This design was run with modified .lib files in place of the original ASAP7 PDK's. Gate delays, capacitances and power were changed (see the excerpt below), so these are not the results of the original ASAP7. The PDK's .lef, .gds and wire RC files are unchanged.

[src/rtl/prio_drain_enc.sv]
// ---------------------------------------------------------------------------
// prio_drain_enc
//   Captures a request vector and reports its set bit indices one at a time,
//   in priority order, over a valid/ready handshake. Each accepted index is
//   cleared from the pending vector until it is empty.
//
// Parameters
//   WIDTH     : request vector width (power of two, 4..64)
//   MSB_FIRST : 1 = highest set index first, 0 = lowest set index first
//
// Ports
//   clk       : clock, rising edge
//   rst_n     : asynchronous active-low reset
//   req_in    : request vector, sampled only on an accepted load
//   load      : capture req_in (honoured only while idle)
//   flush     : synchronous abort, discards all pending bits
//   out_ready : consumer accepts out_idx this cycle
//   out_valid : out_idx holds a pending index
//   out_idx   : index currently reported (0 when out_valid=0)
//   out_last  : reported index is the final pending bit
//   busy      : block is draining
//   none      : one-cycle pulse, the loaded vector was all zeros
// ---------------------------------------------------------------------------
module prio_drain_enc #(
    parameter int WIDTH     = 16,
    parameter bit MSB_FIRST = 1'b1,
    localparam int IDXW     = $clog2(WIDTH)
) (
    input  logic             clk,
    input  logic             rst_n,
    input  logic [WIDTH-1:0] req_in,
    input  logic             load,
    input  logic             flush,
    input  logic             out_ready,
    output logic             out_valid,
    output logic [IDXW-1:0]  out_idx,
    output logic             out_last,
    output logic             busy,
    output logic             none
);

    typedef enum logic {IDLE, DRAIN} state_t;

    localparam logic [WIDTH-1:0] ONE = {{(WIDTH-1){1'b0}}, 1'b1};

    state_t            state;
    logic [WIDTH-1:0]  pending;
    logic              none_q;
    logic [IDXW-1:0]   sel_idx;
    logic              single_bit;

    // Priority encoder over the registered pending vector only; req_in never
    // reaches the outputs combinationally.
    always_comb begin
        // NOTE: default first so every path assigns sel_idx and no latch is inferred.
        sel_idx = '0;
        if (MSB_FIRST) begin
            // Ascending scan: the last hit (highest index) wins.
            for (int i = 0; i < WIDTH; i++)
                if (pending[i]) sel_idx = IDXW'(i);
        end else begin
            // Descending scan: the last hit (lowest index) wins.
            for (int i = WIDTH - 1; i >= 0; i--)
                if (pending[i]) sel_idx = IDXW'(i);
        end
    end

    // Exactly one bit set: clearing the lowest set bit leaves zero.
    assign single_bit = (pending != '0) && ((pending & (pending - ONE)) == '0);

    // DRAIN is only ever entered with a non-zero vector and left on the
    // transfer of its final bit, so the state alone qualifies the output.
    assign out_valid = (state == DRAIN);
    assign out_idx   = out_valid ? sel_idx : '0;
    assign out_last  = out_valid & single_bit;
    assign busy      = (state == DRAIN);
    assign none      = none_q;

    // NOTE: non-blocking assignments for all state so every register samples
    // the pre-edge values regardless of statement order.
    always_ff @(posedge clk or negedge rst_n) begin
        if (!rst_n) begin
            // NOTE: pending is real control state (it gates out_valid), so it is
            // reset; leaving it unreset would let a stale index escape after reset.
            state   <= IDLE;
            pending <= '0;
            none_q  <= 1'b0;
        end else if (flush) begin
            // Abort wins over load and over a coincident transfer.
            state   <= IDLE;
            pending <= '0;
            none_q  <= 1'b0;
        end else begin
            none_q <= 1'b0;
            unique case (state)
                IDLE: begin
                    if (load) begin
                        if (req_in != '0) begin
                            pending <= req_in;
                            state   <= DRAIN;
                        end else begin
                            none_q <= 1'b1;
                        end
                    end
                end
                DRAIN: begin
                    // load is ignored here; only a handshake modifies pending.
                    if (out_ready) begin
                        pending[sel_idx] <= 1'b0;
                        if (single_bit) state <= IDLE;
                    end
                end
                default: state <= IDLE;
            endcase
        end
    end

endmodule

[config.mk]
export PLATFORM = asap7
export DESIGN_NAME = prio_drain_enc
export DESIGN_NICKNAME = d
export VERILOG_FILES = /design/src/rtl/prio_drain_enc.sv
export SDC_FILE = /design/constraint.sdc
export NUM_CORES = 1
export LEC_CHECK = 0
export ABC_AREA = 0
export BUFFER_PORTS_ARGS = -buffer_cell BUFx2_ASAP7_75t_R
export CAP_MARGIN = 20
export CORE_UTILIZATION = 50
export CORNER = TC
export CTS_CLUSTER_DIAMETER = 50
export DETAILED_ROUTE_END_ITERATION = 12
export PLACE_DENSITY = 0.73
export SYNTH_ARGS = -nofsm -noshare
export SYNTH_HDL_FRONTEND = slang
export SYNTH_SLANG_ARGS = --single-unit
export TC_NLDM_LIB_FILES = /design/modified/asap7sc7p5t_AO_RVT_TT_nldm_211120.lib /design/modified/asap7sc7p5t_INVBUF_RVT_TT_nldm_220122.lib /design/modified/asap7sc7p5t_OA_RVT_TT_nldm_211120.lib /design/modified/asap7sc7p5t_SIMPLE_RVT_TT_nldm_211120.lib /design/modified/asap7sc7p5t_SEQ_RVT_TT_nldm_220123.lib
export TNS_END_PERCENT = 10
[constraint.sdc]
# times in ps, capacitances in fF
create_clock -name clk -period 290 [get_ports clk]
set_input_delay 14.5 -clock clk [delete_from_list [all_inputs] [get_ports clk]]
set_output_delay 14.5 -clock clk [all_outputs]
set_load 1 [all_outputs]
[asap7_excerpts/config.mk]
# Excerpt of asap7/config.mk
# The design's config.mk overrides what is set with ?=.
export DONT_USE_CELLS          = *x1p*_ASAP7* *xp*_ASAP7*
export DONT_USE_CELLS          += SDF* ICG*
export PLACE_DENSITY ?= 0.60
export MIN_ROUTING_LAYER       ?= M2
export MIN_CLK_ROUTING_LAYER   ?= M4
export MAX_ROUTING_LAYER       ?= M7
[asap7_excerpts/tech.lef]
# Excerpt of asap7/lef/asap7_tech_1x_201209.lef
LAYER M1
  TYPE ROUTING ;
  DIRECTION VERTICAL ;
  PITCH 0.036 ;
  WIDTH 0.018 ;
END M1
LAYER M2
  TYPE ROUTING ;
  DIRECTION HORIZONTAL ;
  WIDTH 0.018 ;
  PITCH 0.045 0.036 ;
END M2
LAYER M3
  TYPE ROUTING ;
  DIRECTION VERTICAL ;
  PITCH 0.036 ;
  WIDTH 0.018 ;
END M3
LAYER M4
  TYPE ROUTING ;
  DIRECTION HORIZONTAL ;
  PITCH 0.048 ;
  WIDTH 0.024 ;
END M4
LAYER M5
  TYPE ROUTING ;
  DIRECTION VERTICAL ;
  PITCH 0.048 ;
  WIDTH 0.024 ;
END M5
LAYER M6
  TYPE ROUTING ;
  DIRECTION HORIZONTAL ;
  PITCH 0.064 ;
  WIDTH 0.032 ;
END M6
LAYER M7
  TYPE ROUTING ;
  DIRECTION VERTICAL ;
  PITCH 0.064 ;
  WIDTH 0.032 ;
  TYPE ROUTING ;
  DIRECTION VERTICAL ;
END M7
# Excerpt of asap7/lef/asap7sc7p5t_28_R_1x_220121a.lef
SITE asap7sc7p5t
  CLASS CORE ;
  SIZE 0.054 BY 0.270 ;
END asap7sc7p5t
[asap7_excerpts/setRC.tcl]
# Excerpt of asap7/setRC.tcl
# Resistance in kohm and capacitance in fF, per um of wire. Final timing uses extracted values instead.
set_layer_rc -layer M2 -resistance 4.62311E-02 -capacitance 1.84542E-01
set_layer_rc -layer M3 -resistance 3.63251E-02 -capacitance 1.53955E-01
set_layer_rc -layer M4 -resistance 2.03083E-02 -capacitance 1.89434E-01
set_layer_rc -layer M5 -resistance 1.93005E-02 -capacitance 1.71593E-01
set_layer_rc -layer M6 -resistance 1.18619E-02 -capacitance 1.76146E-01
set_layer_rc -layer M7 -resistance 1.25311E-02 -capacitance 1.47030E-01
set_wire_rc -signal -resistance 3.23151E-02 -capacitance 1.73323E-01
set_wire_rc -clock -resistance 5.13971E-02 -capacitance 1.44549E-01
[asap7_excerpts/modified/cells.lib]
/* modified .lib: these are not the original PDK's values */
/* Excerpt of the modified library that the flow read. It holds, for a selection of cell families,
   the type with the most instances after synthesis of the first run. Some cells of the worst setup
   path after layout of the first run are included. Delay tables are given for some arcs of that
   path, cut to the rows and columns near its slews and loads. Where several tables fit an arc's
   edges, the slowest sets its delay; tables that set no delay on this path are left out. The other
   tables are samples, cut to their first index points. All files have the units and conditions of
   the first. Other cells, attributes and tables are omitted. */
/* /design/modified/asap7sc7p5t_AO_RVT_TT_nldm_211120.lib (modified) */
library (asap7sc7p5t_AO_RVT_TT_nldm_211120) {
  delay_model : table_lookup;
  capacitive_load_unit (1,ff);
  leakage_power_unit : "1pW";
  time_unit : "1ps";
  voltage_unit : "1V";
  input_threshold_pct_fall : 50;
  input_threshold_pct_rise : 50;
  nom_voltage : 0.7;
  output_threshold_pct_fall : 50;
  output_threshold_pct_rise : 50;
  slew_lower_threshold_pct_fall : 10;
  slew_lower_threshold_pct_rise : 10;
  slew_upper_threshold_pct_fall : 90;
  slew_upper_threshold_pct_rise : 90;
  lu_table_template (delay_template_7x7_x1) {
    variable_1 : input_net_transition;
    variable_2 : total_output_net_capacitance;
  }
  cell (AO21x1_ASAP7_75t_R) {
    area : 0.08748;
    leakage_power () {
      value : 138.32;
    }
    pin (Y) {
      direction : output;
      function : "(A1 * A2) + (B)";
      timing () {
        related_pin : "A2";
        timing_sense : positive_unate;
        timing_type : combinational;
        cell_fall (delay_template_7x7_x1) {
          index_1 ("10, 20");
          index_2 ("0.72, 1.44");
          values ( \
            "20.1177, 23.1076", \
            "23.1052, 26.0869" \
          );
        }
      }
    }
    pin (A1) {
      direction : input;
      capacitance : 0.67835;
      rise_capacitance : 0.67835;
      fall_capacitance : 0.667924;
    }
    pin (A2) {
      direction : input;
      capacitance : 0.695424;
      rise_capacitance : 0.695424;
      fall_capacitance : 0.694924;
    }
    pin (B) {
      direction : input;
      capacitance : 0.696299;
      rise_capacitance : 0.688702;
      fall_capacitance : 0.696299;
    }
  }
  cell (AO22x1_ASAP7_75t_R) {
    area : 0.13122;
    pin (Y) {
      direction : output;
      function : "(A1 * A2) + (B1 * B2)";
      timing () {
        related_pin : "B1";
        timing_sense : positive_unate;
        timing_type : combinational;
        when : "(!A1 * A2 * B2)";
        cell_fall (delay_template_7x7_x1) {
          index_1 ("5, 10");
          index_2 ("0.72, 1.44");
          values ( \
            "24.5353, 27.8139", \
            "25.871, 29.1467" \
          );
        }
      }
    }
    pin (A1) {
      direction : input;
      capacitance : 0.455409;
      rise_capacitance : 0.455409;
      fall_capacitance : 0.454738;
    }
    pin (A2) {
      direction : input;
      capacitance : 0.498463;
      rise_capacitance : 0.493196;
      fall_capacitance : 0.498463;
    }
    pin (B1) {
      direction : input;
      capacitance : 0.484257;
      rise_capacitance : 0.484257;
      fall_capacitance : 0.477739;
    }
    pin (B2) {
      direction : input;
      capacitance : 0.516599;
      rise_capacitance : 0.516599;
      fall_capacitance : 0.516352;
    }
  }
  cell (AO32x1_ASAP7_75t_R) {
    area : 0.11664;
    pin (Y) {
      direction : output;
      function : "(A1 * A2 * A3) + (B1 * B2)";
      timing () {
        related_pin : "B1";
        timing_sense : positive_unate;
        timing_type : combinational;
        when : "(A1 * A2 * !A3 * B2)";
        cell_fall (delay_template_7x7_x1) {
          index_1 ("5, 10, 20, 40");
          index_2 ("0.72, 1.44");
          values ( \
            "27.8528, 31.2357", \
            "29.251, 32.7441", \
            "32.1384, 35.5415", \
            "38.6, 41.9894" \
          );
        }
      }
      timing () {
        related_pin : "B2";
        timing_sense : positive_unate;
        timing_type : combinational;
        when : "(A1 * A2 * !A3 * B1)";
        cell_fall (delay_template_7x7_x1) {
          index_1 ("20, 40, 80");
          index_2 ("0.72, 1.44");
          values ( \
            "32.8907, 36.3073", \
            "39.5466, 42.9389", \
            "49.9907, 53.5381" \
          );
        }
      }
    }
    pin (A1) {
      direction : input;
      capacitance : 0.612927;
      rise_capacitance : 0.608183;
      fall_capacitance : 0.612927;
    }
    pin (A2) {
      direction : input;
      capacitance : 0.508584;
      rise_capacitance : 0.508584;
      fall_capacitance : 0.504082;
    }
    pin (A3) {
      direction : input;
      capacitance : 0.567699;
      rise_capacitance : 0.567699;
      fall_capacitance : 0.562482;
    }
    pin (B1) {
      direction : input;
      capacitance : 0.540522;
      rise_capacitance : 0.540522;
      fall_capacitance : 0.540505;
    }
    pin (B2) {
      direction : input;
      capacitance : 0.489382;
      rise_capacitance : 0.489382;
      fall_capacitance : 0.482478;
    }
  }
}
/* /design/modified/asap7sc7p5t_INVBUF_RVT_TT_nldm_220122.lib (modified) */
library (asap7sc7p5t_INVBUF_RVT_TT_nldm_211120) {
  lu_table_template (delay_template_7x7_x1) {
    variable_1 : input_net_transition;
    variable_2 : total_output_net_capacitance;
  }
  cell (BUFx2_ASAP7_75t_R) {
    area : 0.0729;
    leakage_power () {
      value : 214.189;
    }
    pin (Y) {
      direction : output;
      function : "A";
      timing () {
        related_pin : "A";
        timing_sense : positive_unate;
        timing_type : combinational;
        cell_fall (delay_template_7x7_x1) {
          index_1 ("5, 10, 20");
          index_2 ("1.44, 2.88");
          values ( \
            "9.60388, 11.1892", \
            "10.4802, 12.0768", \
            "12.3938, 13.9459" \
          );
        }
      }
    }
    pin (A) {
      direction : input;
      capacitance : 0.625106;
      rise_capacitance : 0.625106;
      fall_capacitance : 0.625049;
    }
  }
  cell (INVx1_ASAP7_75t_R) {
    area : 0.04374;
    leakage_power () {
      value : 102.318;
    }
    pin (Y) {
      direction : output;
      function : "!A";
      timing () {
        related_pin : "A";
        timing_sense : negative_unate;
        timing_type : combinational;
        cell_rise (delay_template_7x7_x1) {
          index_1 ("5, 10");
          index_2 ("0.72, 1.44, 2.88");
          values ( \
            "4.90408, 6.98729, 11.0586", \
            "6.17655, 8.24729, 12.2922" \
          );
        }
      }
    }
    pin (A) {
      direction : input;
      capacitance : 0.712917;
      rise_capacitance : 0.712917;
      fall_capacitance : 0.712594;
    }
  }
}
/* /design/modified/asap7sc7p5t_OA_RVT_TT_nldm_211120.lib (modified) */
library (asap7sc7p5t_OA_RVT_TT_nldm_211120) {
  lu_table_template (delay_template_7x7_x1) {
    variable_1 : input_net_transition;
    variable_2 : total_output_net_capacitance;
  }
  power_lut_template (power_template_7x7_x1) {
    variable_1 : input_transition_time;
    variable_2 : total_output_net_capacitance;
  }
  cell (OAI21x1_ASAP7_75t_R) {
    area : 0.11664;
    leakage_power () {
      value : 158.296;
    }
    pin (Y) {
      direction : output;
      function : "(!A1 * !A2) + (!B)";
      timing () {
        related_pin : "A1";
        timing_sense : negative_unate;
        timing_type : combinational;
        cell_rise (delay_template_7x7_x1) {
          index_1 ("5, 10, 20");
          index_2 ("0.72, 1.44, 2.88");
          values ( \
            "7.85202, 10.0179, 14.3163", \
            "9.00494, 11.1925, 15.5181", \
            "11.3964, 13.6975, 18.0381" \
          );
        }
      }
      internal_power () {
        related_pin : "B";
        when : "(!A1 * A2)";
        rise_power (power_template_7x7_x1) {
          index_1 ("5, 10, 20");
          index_2 ("0.72, 1.44, 2.88");
          values ( \
            "0.411419, 0.415838, 0.422939", \
            "0.399436, 0.407438, 0.410347", \
            "0.394228, 0.396567, 0.405793" \
          );
        }
      }
    }
    pin (A1) {
      direction : input;
      capacitance : 1.42387;
      rise_capacitance : 1.42387;
      fall_capacitance : 1.40422;
    }
    pin (A2) {
      direction : input;
      capacitance : 1.2192;
      rise_capacitance : 1.2192;
      fall_capacitance : 1.2191;
    }
    pin (B) {
      direction : input;
      capacitance : 1.60088;
      rise_capacitance : 1.59814;
      fall_capacitance : 1.60088;
    }
  }
}
/* /design/modified/asap7sc7p5t_SIMPLE_RVT_TT_nldm_211120.lib (modified) */
library (asap7sc7p5t_SIMPLE_RVT_TT_nldm_211120) {
  lu_table_template (delay_template_7x7_x1) {
    variable_1 : input_net_transition;
    variable_2 : total_output_net_capacitance;
  }
  power_lut_template (power_template_7x7_x1) {
    variable_1 : input_transition_time;
    variable_2 : total_output_net_capacitance;
  }
  cell (AND2x2_ASAP7_75t_R) {
    area : 0.08748;
    leakage_power () {
      value : 296.576;
    }
    pin (Y) {
      direction : output;
      function : "(A * B)";
      internal_power () {
        related_pin : "B";
        rise_power (power_template_7x7_x1) {
          index_1 ("5, 10");
          index_2 ("1.44, 2.88, 5.76");
          values ( \
            "0.299416, 0.312971, 0.326851", \
            "0.293633, 0.307039, 0.321237" \
          );
        }
      }
    }
    pin (A) {
      direction : input;
      capacitance : 0.66699;
      rise_capacitance : 0.66699;
      fall_capacitance : 0.648742;
    }
    pin (B) {
      direction : input;
      capacitance : 0.726324;
      rise_capacitance : 0.725914;
      fall_capacitance : 0.726324;
    }
  }
  cell (AND5x1_ASAP7_75t_R) {
    area : 0.11664;
    pin (Y) {
      direction : output;
      function : "(A * B * C * D * E)";
      timing () {
        related_pin : "E";
        timing_sense : positive_unate;
        timing_type : combinational;
        cell_fall (delay_template_7x7_x1) {
          index_1 ("5, 10, 20");
          index_2 ("5.76, 11.52");
          values ( \
            "25.3676, 37.4663", \
            "26.4779, 38.5876", \
            "28.8792, 40.9898" \
          );
        }
      }
    }
    pin (A) {
      direction : input;
      capacitance : 0.711327;
      rise_capacitance : 0.708689;
      fall_capacitance : 0.711327;
    }
    pin (B) {
      direction : input;
      capacitance : 0.645374;
      rise_capacitance : 0.645374;
      fall_capacitance : 0.630632;
    }
    pin (C) {
      direction : input;
      capacitance : 0.644093;
      rise_capacitance : 0.644093;
      fall_capacitance : 0.627743;
    }
    pin (D) {
      direction : input;
      capacitance : 0.646079;
      rise_capacitance : 0.646079;
      fall_capacitance : 0.628268;
    }
    pin (E) {
      direction : input;
      capacitance : 0.696933;
      rise_capacitance : 0.696933;
      fall_capacitance : 0.677739;
    }
  }
  cell (MAJx2_ASAP7_75t_R) {
    area : 0.13122;
    leakage_power () {
      value : 304.794;
    }
    pin (Y) {
      direction : output;
      function : "(A * B) + (A * C) + (B * C)";
      timing () {
        related_pin : "A";
        timing_sense : positive_unate;
        timing_type : combinational;
        cell_rise (delay_template_7x7_x1) {
          index_1 ("5, 10, 20");
          index_2 ("1.44, 2.88, 5.76");
          values ( \
            "16.791, 19.7705, 24.8295", \
            "17.934, 20.9076, 25.9663", \
            "20.4403, 23.4023, 28.4604" \
          );
        }
      }
    }
    pin (A) {
      direction : input;
      capacitance : 0.699213;
      rise_capacitance : 0.698787;
      fall_capacitance : 0.699213;
    }
    pin (B) {
      direction : input;
      capacitance : 1.31942;
      rise_capacitance : 1.30896;
      fall_capacitance : 1.31942;
    }
    pin (C) {
      direction : input;
      capacitance : 1.12204;
      rise_capacitance : 1.12204;
      fall_capacitance : 1.12107;
    }
  }
  cell (NAND2x1_ASAP7_75t_R) {
    area : 0.08748;
    leakage_power () {
      value : 142.327;
    }
    pin (Y) {
      direction : output;
      function : "(!A) + (!B)";
      timing () {
        related_pin : "A";
        timing_sense : negative_unate;
        timing_type : combinational;
        cell_rise (delay_template_7x7_x1) {
          index_1 ("5, 10, 20");
          index_2 ("0.72, 1.44, 2.88");
          values ( \
            "6.22626, 8.00478, 11.4737", \
            "7.2555, 9.0924, 12.5497", \
            "9.45042, 11.2527, 14.7529" \
          );
        }
      }
    }
    pin (A) {
      direction : input;
      capacitance : 1.04959;
      rise_capacitance : 1.04959;
      fall_capacitance : 1.01121;
    }
    pin (B) {
      direction : input;
      capacitance : 1.04975;
      rise_capacitance : 1.04817;
      fall_capacitance : 1.04975;
    }
  }
  cell (NOR2x1_ASAP7_75t_R) {
    area : 0.08748;
    leakage_power () {
      value : 83.7041;
    }
    pin (Y) {
      direction : output;
      function : "(!A * !B)";
      timing () {
        related_pin : "A";
        timing_sense : negative_unate;
        timing_type : combinational;
        cell_rise (delay_template_7x7_x1) {
          index_1 ("5, 10, 20");
          index_2 ("0.72, 1.44");
          values ( \
            "6.64724, 8.65669", \
            "7.72415, 9.74946", \
            "9.43397, 11.6876" \
          );
        }
      }
    }
    pin (A) {
      direction : input;
      capacitance : 1.24169;
      rise_capacitance : 1.19504;
      fall_capacitance : 1.24169;
    }
    pin (B) {
      direction : input;
      capacitance : 1.2613;
      rise_capacitance : 1.2613;
      fall_capacitance : 1.25824;
    }
  }
  cell (OR3x1_ASAP7_75t_R) {
    area : 0.08748;
    leakage_power () {
      value : 202.512;
    }
    pin (Y) {
      direction : output;
      function : "(A) + (B) + (C)";
      timing () {
        related_pin : "A";
        timing_sense : positive_unate;
        timing_type : combinational;
        cell_rise (delay_template_7x7_x1) {
          index_1 ("5, 10");
          index_2 ("0.72, 1.44, 2.88");
          values ( \
            "12.5064, 15.3831, 20.8499", \
            "14.0816, 16.9528, 22.4282" \
          );
        }
      }
    }
    pin (A) {
      direction : input;
      capacitance : 0.603339;
      rise_capacitance : 0.603339;
      fall_capacitance : 0.6012;
    }
    pin (B) {
      direction : input;
      capacitance : 0.564123;
      rise_capacitance : 0.552578;
      fall_capacitance : 0.564123;
    }
    pin (C) {
      direction : input;
      capacitance : 0.564415;
      rise_capacitance : 0.551792;
      fall_capacitance : 0.564415;
    }
  }
  cell (TIEHIx1_ASAP7_75t_R) {
    area : 0.04374;
    leakage_power () {
      value : 0.920675;
    }
    pin (H) {
      direction : output;
      function : "1";
    }
  }
  cell (XNOR2x2_ASAP7_75t_R) {
    area : 0.16038;
    leakage_power () {
      value : 257.825;
    }
    pin (Y) {
      direction : output;
      function : "(A * B) + (!A * !B)";
      timing () {
        related_pin : "A";
        timing_sense : positive_unate;
        timing_type : combinational;
        when : "B";
        cell_rise (delay_template_7x7_x1) {
          index_1 ("5, 10, 20");
          index_2 ("1.44, 2.88, 5.76");
          values ( \
            "12.5127, 14.6244, 18.2508", \
            "13.1724, 15.2839, 18.911", \
            "14.457, 16.5614, 20.1751" \
          );
        }
      }
    }
    pin (A) {
      direction : input;
      capacitance : 1.45898;
      rise_capacitance : 1.45259;
      fall_capacitance : 1.45898;
    }
    pin (B) {
      direction : input;
      capacitance : 1.41052;
      rise_capacitance : 1.41052;
      fall_capacitance : 1.25365;
    }
  }
}
/* /design/modified/asap7sc7p5t_SEQ_RVT_TT_nldm_220123.lib (modified) */
library (asap7sc7p5t_SEQ_RVT_TT_nldm_220123) {
  lu_table_template (delay_template_7x7) {
    variable_1 : input_net_transition;
    variable_2 : total_output_net_capacitance;
  }
  power_lut_template (passive_power_template_7x1) {
    variable_1 : input_transition_time;
  }
  cell (DFFASRHQNx1_ASAP7_75t_R) {
    area : 0.37908;
    leakage_power () {
      value : 467.459;
    }
    pin (QN) {
      direction : output;
      function : "IQN";
      timing () {
        related_pin : "CLK";
        timing_sense : non_unate;
        timing_type : rising_edge;
        cell_fall (delay_template_7x7) {
          index_1 ("10, 20");
          index_2 ("2.88, 5.76, 11.52");
          values ( \
            "53.7774, 64.2521, 81.1153", \
            "56.3988, 66.8754, 83.74" \
          );
        }
      }
    }
    pin (CLK) {
      direction : input;
      capacitance : 0.527705;
      rise_capacitance : 0.527705;
      fall_capacitance : 0.525649;
      internal_power () {
        when : "(!D * !RESETN * !SETN * !QN)";
        rise_power (passive_power_template_7x1) {
          index_1 ("5, 10, 20");
          values ( \
            "0.288375, 0.285237, 0.279966" \
          );
        }
      }
    }
    pin (D) {
      direction : input;
      capacitance : 0.640314;
      rise_capacitance : 0.640314;
      fall_capacitance : 0.636981;
    }
    pin (RESETN) {
      direction : input;
      capacitance : 0.843361;
      rise_capacitance : 0.843361;
      fall_capacitance : 0.840549;
    }
    pin (SETN) {
      direction : input;
      capacitance : 1.23057;
      rise_capacitance : 1.22805;
      fall_capacitance : 1.23057;
    }
    ff (IQN,IQNN) {
      clear : "!SETN";
      clocked_on : "CLK";
      next_state : "!D";
      preset : "!RESETN";
    }
  }
}
The following results are with the modified .lib, not the original.
[Word level (Yosys, flattened, before mapping)]
Index checks and enable logic that the tools add are counted.
Storage, ports and cells
  register bits: 18
  latch bits: 0
  bits in writable memories: 0
  memory bits (read-only): 0
  logic and storage cells: 53
  memories kept: 0
Cells by class
  $add $sub $neg: 1
  multiply operators: 0
  divide/modulo/power cells: 0
  $lt $le $gt $ge: 2
  equality and inequality tests: 3
  shift-type cells: 0
  muxes and demuxes: 33
  bitwise operators: 5
  reductions and logical operators: 6
Operators by type and width (number)
  $mux W16: 4
  $mux W4: 12
  $and A16 B16 Y16: 2
  $pmux W16 S2: 1
  $reduce_bool A16 Y1: 2
  $logic_not A16 Y1: 1
  $not A16 Y16: 1
  $sub A16 B1 Y16 const B: 1
  $mux W1: 11
  $ne A3 B3 Y1 const B: 3
  $lt A4 B5 Y1 const B: 1
  $demux W1 S4: 1
  $ge A4 B1 Y1 const B: 1
  $mux W2: 2
  $mux W3: 1
  $reduce_and A3 Y1: 1
  $logic_and A1 B1 Y1: 2
  $pmux W1 S2: 1
  $and A1 B1 Y1: 1
  $not A1 Y1: 1

[Logic depth before layout (Yosys ltp)]
Gate-level depths: netlist of the first run.
  word-level depth: 24
  gate-level depth with buffers: 7
  mapped depth without buffers: 6

[Least setup slack after synthesis of the first run]
Ideal clock, no wire load.
  kind: register to register
  from: register state (netlist: busy)
  to: register pending[9]
  library setup time: 17.8 ps
  arrival time: 204.6 ps
  data required time: 272.2 ps
  path slack: 67.7 ps
  cell stages (with the launch flop): 7
  path buffers: 0
  period minus slack after synthesis: 222.3 ps
  cell sequence: DFFASRHQNx1 > INVx1 > AO21x1 > INVx1 > AND2x2 > OA33x2 > OAI21x1
Between the ends
  longest elaborated chain between the ends: 3
  elaborated cells between the ends (all ways): 7
RTL lines
  from (decl): line 46  | state_t state;
  from (signal assigned): line 85  | state <= IDLE;
  from (signal assigned): line 90  | state <= IDLE;
  from (signal assigned): line 100  | state <= DRAIN;
  $not A1 Y1
  $ne A3 B3 Y1 (no line) or $pmux W16 S2 (tied branches)
  $reduce_and A3 Y1 (no line) or $mux W16 (tied branches)
  to (signal assigned): line 99  | pending <= req_in;
  to (decl): line 47  | logic [WIDTH-1:0] pending;
Parallel ways exist; a longest one is shown, timed or not.
A chain may end at the register's enable or synchronous reset.

[Final worst setup path of the first run]
  from: register pending[7]
  to: output out_last
Between the ends
  longest elaborated chain between the ends: 5
  elaborated cells between the ends (all ways): 6
RTL lines
  $sub A16 B1 Y16: line 69  | assign single_bit = (pending != '0) && ((pending & (pending - ONE)) == '0);
  $and A16 B16 Y16: line 69
  $logic_not A16 Y1: line 69
  $logic_and A1 B1 Y1 *: line 69
  $and A1 B1 Y1 *: line 75  | assign out_last = out_valid & single_bit;
  to (decl): line 37  | output logic out_last,
Mark *: on every way between the ends. The rest lies on a longest branch, timed or not.

[The excerpt's cells in the synthesized netlist of the first run]
Cells by type
  INVx1: number 20, total area 0.875 µm²
  DFFASRHQNx1: number 18, total area 6.823 µm²
  BUFx2: number 16, total area 1.166 µm²
  OAI21x1: number 15, total area 1.750 µm²
  AND2x2: number 14, total area 1.225 µm²
  AO21x1: number 13, total area 1.137 µm²
  NAND2x1: number 8, total area 0.700 µm²
  NOR2x1: number 8, total area 0.700 µm²
  OR3x1: number 5, total area 0.437 µm²
  AO22x1: number 4, total area 0.525 µm²
  AO32x1: number 4, total area 0.467 µm²
  MAJx2: number 3, total area 0.394 µm²
  AND5x1: number 3, total area 0.350 µm²
  XNOR2x2: number 1, total area 0.160 µm²
  TIEHIx1: number 1, total area 0.044 µm²
  other types (18): number 56, total area 6.896 µm²
  all cells: number 189, total area 23.649 µm²

[Worst setup path after layout of the first run, arc by arc]
With extracted wires. A load is pins plus wire; the timer also models wire resistance, so a delay can differ from the table's value at that load.
Launch
  kind: register to output
  launch clock arrival: 23.5 ps
Arc by arc
  DFFASRHQNx1: timing arc CLK->QN, edge in and out rise->fall, input wire delay 0.0 ps, input transition 17.0 ps, fanout 9, load capacitance 7.60 fF, arc delay 71.1 ps, output arrival 94.7 ps
  AO32x1: timing arc B2->Y, edge in and out fall->fall, input wire delay 0.7 ps, input transition 55.5 ps, fanout 1, load capacitance 0.81 fF, arc delay 44.0 ps, output arrival 139.3 ps
  AO21x1: timing arc A2->Y, edge in and out fall->fall, input wire delay 0.1 ps, input transition 12.9 ps, fanout 1, load capacitance 0.59 fF, arc delay 20.4 ps, output arrival 159.8 ps
  AO22x1: timing arc B1->Y, edge in and out fall->fall, input wire delay 0.0 ps, input transition 8.8 ps, fanout 1, load capacitance 0.58 fF, arc delay 24.9 ps, output arrival 184.8 ps
  AO32x1: timing arc B1->Y, edge in and out fall->fall, input wire delay 0.0 ps, input transition 11.1 ps, fanout 1, load capacitance 0.90 fF, arc delay 30.4 ps, output arrival 215.2 ps
  AND5x1: timing arc E->Y, edge in and out fall->fall, input wire delay 0.1 ps, input transition 13.1 ps, fanout 2, load capacitance 1.98 fF, arc delay 19.2 ps, output arrival 234.6 ps
  BUFx2: timing arc A->Y, edge in and out fall->fall, input wire delay 0.0 ps, input transition 11.4 ps, fanout 1, load capacitance 1.26 fF, arc delay 10.5 ps, output arrival 245.1 ps
End of the path
  arrival time: 245.2 ps
  data required time: 275.5 ps
  path slack: 30.3 ps

The following results are with the modified .lib, not the original.
==> results_dict.tcl, run 1 <==
set metrics [dict create \
    status "complete, no violations" \
    syn_area_per_cell_um2 0.125 \
    port_buffers 28 \
    first_pass_iters 3 \
    slowest_delay_ps 71 \
    synth.distinct_cells 33 \
    worst_setup_path_start_kind "flip-flop" \
    cts_tree "built" \
    internal_power_uw 164 \
    clkSinkCount 18 \
    fin_nets 253 \
    area_growth_pct 17.1 \
    drive_above_1_share 0.343 \
    die_w_um 8.88 \
    gp_congestion 0.535 \
    wl_per_cell_um 1.95 \
    cts_setup_buffers 0 \
    fp.coreArea_um2 45.9 \
    power.share.clock 0.141 \
    num_vias 2010 \
    critPathSlowestCell "DFFASRHQNx1" \
    num_io_pins 29 \
    rsz0062_at_grt "false" \
    hpwl_um 426 \
    final.period_utilization 0.896 \
    fmax_mhz 3850 \
    routed_wl_um 547 \
    irDropWorstVdd_mv 1.95 \
    row_count 25 \
    path_max_fanout 9 \
    netlist_instances 189 \
    cts.htree.levels 1 \
    diodes 0 \
    drtIter0Drc 39 \
    yosysSeqAreaShare 0.289 \
    clkSlewWorstSetupHoldPaths_ps 18 \
    multiInputGateArea_um2 14.7 \
    tightest_slew_ps 79.5 \
    leakage_nw 28.8 \
    fill_cells 275 \
    worstPathArrival_ps 245 \
    combPwrFrac 0.600 \
    ys_ff_latch 18 \
    regArea_um2 6.82 \
    setup_viol 0 \
    cts-root-buf "BUFx2" \
    p_sw_uw 122 \
    crit_family "compound AO/OA/AOI/OAI gates" \
    crit_chain "AO32x1, AO21x1, AO22x1, AO32x1, AND5x1, BUFx2" \
    cellPowerDensity_nw_per_um2 10300 \
    maxCapViolCount 0 \
    yosysWarnings 1 \
    grt_pass1_wl_um 877 \
    grt_use_total 0.0895 \
    die_area_um2 78.8 \
    pre_cts_ws_ps 46.5 \
    setup_ws_ps 30.3 \
    ctsLongestPathBuffers 2 \
    slew_headroom 0.752 \
    grt_pass1_vias 1838 \
    cts_hold_buffers 3 \
    fin_skew_ps 2.33 \
    finalSetupTns_ps 0 \
    die_h_um 8.88 \
    synthesis.area_um2 23.6 \
    finalHoldViolations 0 \
    drv_slew 0 \
    overflow 0 \
    routed_via_density 7.18 \
    switching_share 0.425 \
    grt_max_degree 19 \
    worst_path_most_repeated_cell "AO32x1" \
    initial_core_util 0.515 \
    layoutNonFillerInstCount 280 \
    worst-setup-path-type "flip-flop to output port" \
    cts_made_buffers 3 \
    min_path_type "input pin to flip-flop" \
    worst-path-buf-inv 1 \
    drt.antenna.violating_nets 0 \
    worstPathRequired_ps 276 \
    drc 0 \
    dpl.cell_count 274 \
    seq_power_share 0.259 \
    period_needed_ps 260 \
    clk_latency_ps 24 \
    end_kind "output port" \
    ctsResizeCount 0 \
]
-- cells in the final DEF (no fill, tap or decap), types with 4 or more instances in the layout --
| cell | Yosys | routed |
|---|---|---|
| OR3x1 | 5 | 5 |
| OA21x2 | 5 | 5 |
| AND3x1 | 5 | 5 |
| AO22x1 | 4 | 4 |
| BUFx2 | 16 | 34 |
| AND4x1 | 9 | 9 |
| NOR2x1 | 8 | 8 |
| OA211x2 | 7 | 7 |
| AOI21x1 | 4 | 4 |
| AO21x1 | 13 | 13 |
| AND2x2 | 14 | 14 |
| DFFASRHQNx1 | 18 | 18 |
| BUFx3 | 0 | 6 |
| AO32x1 | 4 | 4 |
| INVx1 | 20 | 20 |
| NAND2x1 | 8 | 8 |
| AOI211x1 | 4 | 4 |
| TIEHIx1 | 1 | 18 |
| OAI21x1 | 15 | 15 |
| OR4x1 | 4 | 4 |
-- power by group through the flow --
stage	logic (mW)	clock network (mW)	registers, mW
global route	0.177	0.0423	0.0746
CTS	0.171	0.0403	0.0739
floorplan	0.155	0	0.0655
finish	0.172	0.0403	0.0741
detailed placement	0.170	0	0.0752
global placement	0.170	0	0.0751
-- sequential cells by signal, summed over array words and instances, names as in the netlist --
signal and cells:
none 1, pending 16, busy 1
-- worst register-to-register path, stage delays in order, from the launching register on --
cell	delay, ps
DFFASRHQNx1	71
AO32x1	45
AO21x1	20
AO22x1	25
AO32x1	30
AND5x1	19
AOI221x1	17
-- routing by layer --
| layer | up-vias | global-route usage | wire length, um |
|---|---|---|---|
| M7 | - | 0 | 0 |
| M6 | 0 | 0 | 0 |
| M5 | 0 | 0.0249 | 14 |
| M4 | 16 | 0.0211 | 63 |
| M3 | 134 | 0.181 | 270 |
| M2 | 1107 | 0.206 | 199 |
| M1 | 753 | - | - |
-- metrics by stage --
step           power (mW)  hold slack [ps]  cell area (um^2)  utilization
6_report            0.286             3.02              27.7        0.603
5_1_grt             0.294             3.12              27.7        0.603
3_5_place_dp        0.245             16.9              27.3        0.593
3_3_place_gp        0.246             17.4              27.3        0.593
2_1_floorplan       0.221            -2.01              24.4            -
4_1_cts             0.286             2.87              27.7        0.603
-- cell usage after synthesis (all sizes together) --
| cell | n | area [um^2] |
|---|---|---|
| XNOR2 | 1 | 0.160 |
| OA21 | 5 | 0.510 |
| OR5 | 1 | 0.117 |
| OA211 | 7 | 0.816 |
| NOR3 | 1 | 0.160 |
| OAI21 | 15 | 1.75 |
| NAND2 | 9 | 0.846 |
| AO32 | 4 | 0.467 |
| OR3 | 5 | 0.437 |
| AND2 | 14 | 1.22 |
| AOI21 | 4 | 0.467 |
| AOI211 | 4 | 0.700 |
| AO221 | 3 | 0.437 |
| AOI22 | 3 | 0.437 |
| OR2 | 3 | 0.262 |
| BUF | 16 | 1.17 |
| AND5 | 3 | 0.350 |
| AO22 | 4 | 0.525 |
| OR4 | 5 | 0.525 |
| INV | 20 | 0.875 |
| MAJ | 3 | 0.394 |
| DFFASRHQN | 18 | 6.82 |
| TIEHI | 1 | 0.0437 |
| AND3 | 5 | 0.437 |
| AND4 | 9 | 0.919 |
| NOR2 | 9 | 0.846 |
| AO21 | 13 | 1.14 |
| OA33 | 1 | 0.146 |
| AOI221 | 1 | 0.204 |
| AO31 | 2 | 0.467 |
-- cells by family after synthesis --
kind of cell	synth area share
AOI/OAI and AO/OA	0.341
adders and majority gates	0.0166
other	0.00185
and+or+nand+nor	0.259
DFF	0.289
xor gates and xnor gates	0.00678
buffers and inverters	0.0863
-- cell type report --
class,instances,area share
sequential,18,0.246
clock buffer,3,0.00790
inverter,20,0.0316
tie,18,0.0284
multi-input combinational,134,0.532
timing repair buffer,37,0.101
tap,50,0.0527
-- path summary, 6_finish.rpt --
path | slack, ps | to | from | cells past startpoint
worst max-delay path | 30 | out_last | pending[7]$_DFFE_PN0P_ | 6
worst min-delay path | 3 | pending[5]$_DFFE_PN0P_ | req_in[5] | 3
worst max register to register | 47 | busy$_DFF_PN0_ | pending[7]$_DFFE_PN0P_ | 6
worst min register to register | 51 | pending[10]$_DFFE_PN0P_ | pending[10]$_DFFE_PN0P_ | 2
max in group asynchronous | 269 | pending[5]$_DFFE_PN0P_ | rst_n | 3
min in group asynchronous | 3 | pending[4]$_DFFE_PN0P_ | rst_n | 3
Power figures use the tool's default switching activity.
==> run 2, diff against run 1 <==
- clock period: 290 -> 263 ps (I/O delays scaled with it)
The following results are with the modified .lib, not the original.
==> results_dict.tcl, run 2 (synthesized netlist as in run 1, its figures left out) <==
set metrics [dict create \
    end_kind "output port" \
    num_vias 2037 \
    final_util 0.620 \
    finalPower_uw 326 \
    finalInstanceArea_um2 28.5 \
    grt_use_total 0.0917 \
    drt.antenna.violating_nets 0 \
    critPathSlowestCell "DFFASRHQNx1" \
    die_w_um 8.88 \
    fin_skew_ps 2.04 \
    leakage_nw 30.9 \
    ctsLongestPathBuffers 2 \
    wl_per_cell_um 1.94 \
    top_register "pending" \
    grt_pass1_vias 1880 \
    routed-wl-m3_um 274 \
    switching_share 0.417 \
    clk_latency_ps 23 \
    period_needed_ps 247 \
    cts-root-buf "BUFx2" \
    internal_power_uw 190 \
    worst_setup_path_start_kind "flip-flop" \
    initial_core_util 0.515 \
    fin_nets 262 \
    cts_tree "built" \
    slowest_delay_ps 61 \
    worst_path_most_repeated_cell "AND5x1" \
    drtIter0Drc 56 \
    hpwl_um 455 \
    fp.coreArea_um2 45.9 \
    dpl.cell_count 283 \
    worstPathArrival_ps 234 \
    first_pass_iters 3 \
    area_growth_pct 20.4 \
    port_buffers 28 \
    dr.max_layer_used "M5" \
    irDropWorstVdd_mv 2.58 \
    crit_start "pending[1]$_DFFE_PN0P_" \
    cellPowerDensity_nw_per_um2 11500 \
    finalSetupTns_ps 0 \
    setup_viol 0 \
    cts_setup_buffers 0 \
    p_sw_uw 136 \
    min_path_type "input pin to async pin" \
    maxCapViolCount 0 \
    final_common_cell "BUFx2" \
    overflow 0 \
    drc 0 \
    seq_power_share 0.228 \
    placed_area_um2 28.0 \
    clkSlewWorstSetupHoldPaths_ps 17 \
    cts_made_buffers 3 \
    layoutNonFillerInstCount 289 \
    cts.htree.levels 1 \
    clkSinkCount 18 \
    grt_pass1_wl_um 915 \
    diodes 0 \
    routed_via_density 7.05 \
    worstPathRequired_ps 250 \
    final.period_utilization 0.940 \
    num_io_pins 29 \
    worst-setup-path-type "flip-flop to output port" \
    rsz0062_at_grt "false" \
    gp_congestion 0.535 \
    grt_max_degree 19 \
    route.m4.wl_um 68 \
    die_h_um 8.88 \
    wl_m2_um 204 \
    crit_chain "BUFx3, AND5x1, AO21x1, AO22x1, AO32x1, AND5x1, BUFx2" \
    power.share.clock 0.133 \
    routed_wl_um 560 \
    reg2reg_from "pending[11]$_DFFE_PN0P_" \
    die_area_um2 78.8 \
    path_max_fanout 5 \
    tightest_slew_ps 64.2 \
    drv_slew 0 \
    layout.cells.most_common_list "34 x BUFx2, 20 x INVx1, 18 x DFFASRHQNx1, 18 x TIEHIx1" \
    drive_above_1_share 0.368 \
    largest_reg_flops 16 \
    slew_headroom 0.799 \
    row_count 25 \
    finalHoldViolations 0 \
    fmax_mhz 4050 \
    status "complete, no violations" \
    combPwrFrac 0.639 \
]
run 2: cell count changes in the layout (fill, tap and decap cells not counted):
cell   delta
BUFx3     +9
run 2: path summary, 6_finish.rpt:
check	endpoint	cells past startpoint	slack, ps
min in group clk	pending[5]$_DFFE_PN0P_	3	2
min	pending[13]$_DFFE_PN0P_	3	2
max	out_last	7	16
max in group asynchronous	pending[2]$_DFFE_PN0P_	3	245
min reg2reg	pending[9]$_DFFE_PN0P_	2	52
max reg2reg	pending[1]$_DFFE_PN0P_	7	28
run 2: power groups by stage:
stage / clock, mW / sequential, mW / combinational (mW)
floorplan: 0 / 0.0722 / 0.171
global placement: 0 / 0.0756 / 0.206
detailed placement: 0 / 0.0757 / 0.206
CTS: 0.0438 / 0.0743 / 0.208
global route: 0.0457 / 0.0748 / 0.215
finish: 0.0433 / 0.0744 / 0.208
run 2: through the flow:
step / hold slack, ps / setup slack, ps
floorplan: -3.36 / 40.7
global placement: 16.3 / 30.5
detailed placement: 16.0 / 32.6
CTS: 1.92 / 16.7
global route: 0.782 / 10.8
finish: 1.97 / 15.9
run 2: layer usage:
| layer | track usage | vias to the layer above |
|---|---|---|
| M2 | 0.218 | 1106 |
| M5 | 0.0194 | 0 |
| M4 | 0.0211 | 13 |
| M3 | 0.185 | 147 |
| M1 | - | 771 |
| M7 | 0 | - |
| M6 | 0 | 0 |
run 2: layout make-up:
cell class	count	area, um^2
clock buffer	3	0.219
fill	270	17.5
inverter	20	0.875
multi-input combinational	134	14.7
sequential	18	6.82
tap	50	1.46
tie	18	0.787
timing repair buffer	46	3.57
run 2: timing repair:
item,4_1_cts,5_1_grt
hold buffers,3,0
endpoints found under the hold margin,19,0
endpoints found under the setup margin,0,0
gates resized for setup,0,0
run 2: worst max-delay path, delay by kind of cell, from the launching register on:
family | cells | cell delay, ps
AOI/OAI and AO/OA | 3 | 63
buffers and inverters | 2 | 27
and+or+nand+nor | 2 | 57
DFF | 1 | 61
==> run 3, diff against run 2 <==
- BUFFER_PORTS_ARGS: -buffer_cell BUFx2_ASAP7_75t_R -> not set
- DONT_BUFFER_PORTS: not set -> 1
- PLACE_DENSITY: 0.73 -> 0.68
The following results are with the modified .lib, not the original.
==> results_dict.tcl, run 3 (synthesized netlist as in run 1, its figures left out) <==
set metrics [dict create \
    grt_pass1_wl_um 865 \
    overflow 0 \
    final_util 0.596 \
    wl_m2_um 181 \
    regArea_um2 6.82 \
    power.share.clock 0.140 \
    fin_hold_ws_ps 1.10 \
    worstPathRequired_ps 274 \
    p_sw_uw 132 \
    drtIter0Drc 81 \
    ctsLongestPathBuffers 2 \
    drv_slew 0 \
    num_vias 1987 \
    worst_setup_path_start_kind "flip-flop" \
    crit_start "pending[4]$_DFFE_PN0P_" \
    die_w_um 8.88 \
    slew_headroom 0.803 \
    routed_via_density 7.25 \
    cts_tree "built" \
    cts-root-buf "BUFx2" \
    status "complete, no violations" \
    clkSinkCount 18 \
    top_register "pending" \
    fin_skew_ps 2.30 \
    period_needed_ps 235 \
    pre_cts_ws_ps 34.7 \
    initial_core_util 0.515 \
    grt_pass1_vias 1777 \
    drt.antenna.violating_nets 0 \
    routed-wl-m3_um 271 \
    tightest_slew_ps 63.2 \
    grt_max_degree 19 \
    area_growth_pct 15.7 \
    worst-setup-path-type "flip-flop to flip-flop" \
    multiInputGateArea_um2 14.7 \
    fmax_mhz 4250 \
    num_io_pins 29 \
    internal_power_uw 181 \
    rsz0062_at_grt "false" \
    reg2reg_from "pending[4]$_DFFE_PN0P_" \
    setup_viol 0 \
    gp_congestion 0.536 \
    end_kind "flip-flop" \
    largest_reg_flops 16 \
    endpoint "busy$_DFF_PN0_" \
    r2r_setup_slack_ps 28 \
    hpwl_um 440 \
    routed_wl_um 550 \
    first_pass_iters 4 \
    route.m4.wl_um 80 \
    r2r-end "busy$_DFF_PN0_" \
    dpl.cell_count 254 \
    fp.coreArea_um2 45.9 \
    r2r_cells 7 \
    irDropWorstVdd_mv 2.47 \
    fill_cells 252 \
    path_max_fanout 7 \
    setup_ws_ps 27.9 \
    die_area_um2 78.8 \
    clkSlewWorstSetupHoldPaths_ps 18 \
    diodes 0 \
    fin_nets 247 \
    wl_per_cell_um 2.01 \
    leakage_nw 28.9 \
    cts_made_buffers 3 \
    finalHoldViolations 0 \
    drive_above_1_share 0.326 \
    finalSetupTns_ps 0 \
    grt_use_total 0.0889 \
    switching_share 0.422 \
    row_count 25 \
    clk_latency_ps 24 \
    min_path_type "input pin to async pin" \
    cts.htree.levels 1 \
    combPwrFrac 0.622 \
    cellPowerDensity_nw_per_um2 11400 \
    layout.cells.most_common_list "20 x INVx1, 20 x BUFx2, 18 x DFFASRHQNx1, 18 x TIEHIx1, 15 x OAI21x1" \
    dr.max_layer_used "M5" \
    drc 0 \
    seq_power_share 0.238 \
    die_h_um 8.88 \
    final.period_utilization 0.894 \
    maxCapViolCount 0 \
    layoutNonFillerInstCount 274 \
    port_buffers 0 \
    worstPathArrival_ps 246 \
]
==> run 3: cell types whose count changed in the layout (fill, tap and decap cells not counted) <==
cell / change
BUFx2: -14
BUFx3: -1
==> run 3: timing repair <==
item / in CTS / in global routing
resized for setup: 0 / 0
hold buffers: 15 / 2
setup buffers: 0 / 0
endpoints found under the hold margin: 27 / 2
==> run 3: layout make-up <==
class,count,share of cell area
tie,18,0.0288
multi-input combinational,134,0.539
timing repair buffer,31,0.0900
clock buffer,3,0.00799
sequential,18,0.249
inverter,20,0.0320
tap,50,0.0533
==> run 3: power groups by stage <==
stage	sequential, mW	combinational (mW)	clock [mW]
after floorplan	0.0722	0.171	0
after global placement	0.0756	0.185	0
after detailed placement	0.0758	0.186	0
after CTS	0.0743	0.194	0.0449
after global routing	0.0748	0.201	0.0465
final	0.0745	0.195	0.0439
==> run 3: worst min path at each step <==
stage,cells past startpoint,endpoint,start
floorplan,0,busy$_DFF_PN0_,rst_n
global placement,0,pending[7]$_DFFE_PN0P_,rst_n
detailed placement,0,pending[7]$_DFFE_PN0P_,rst_n
CTS,1,pending[1]$_DFFE_PN0P_,req_in[1]
global route,3,pending[5]$_DFFE_PN0P_,req_in[5]
finish,3,pending[3]$_DFFE_PN0P_,rst_n
==> run 3: metrics by stage <==
step                      power, mW  cell area [um^2]
after global routing          0.322              27.4
after global placement        0.261              25.9
after floorplan               0.244              24.4
after detailed placement      0.261              25.9
after CTS                     0.313              27.2
final                         0.313              27.4
==> run 3: critical path: stages, from the launching register on <==
cell	delay, ps
DFFASRHQNx1	68
AND4x1	33
AND5x1	30
XNOR2x2	20
OA211x2	26
AND5x1	18
AOI221x1	17
BUFx2	11
==> run 3: metal layers <==
metal	up-vias	track usage
M6	0	0
M3	150	0.187
M4	19	0.0296
M5	0	0.0227
M1	741	-
M2	1077	0.191
M7	-	0
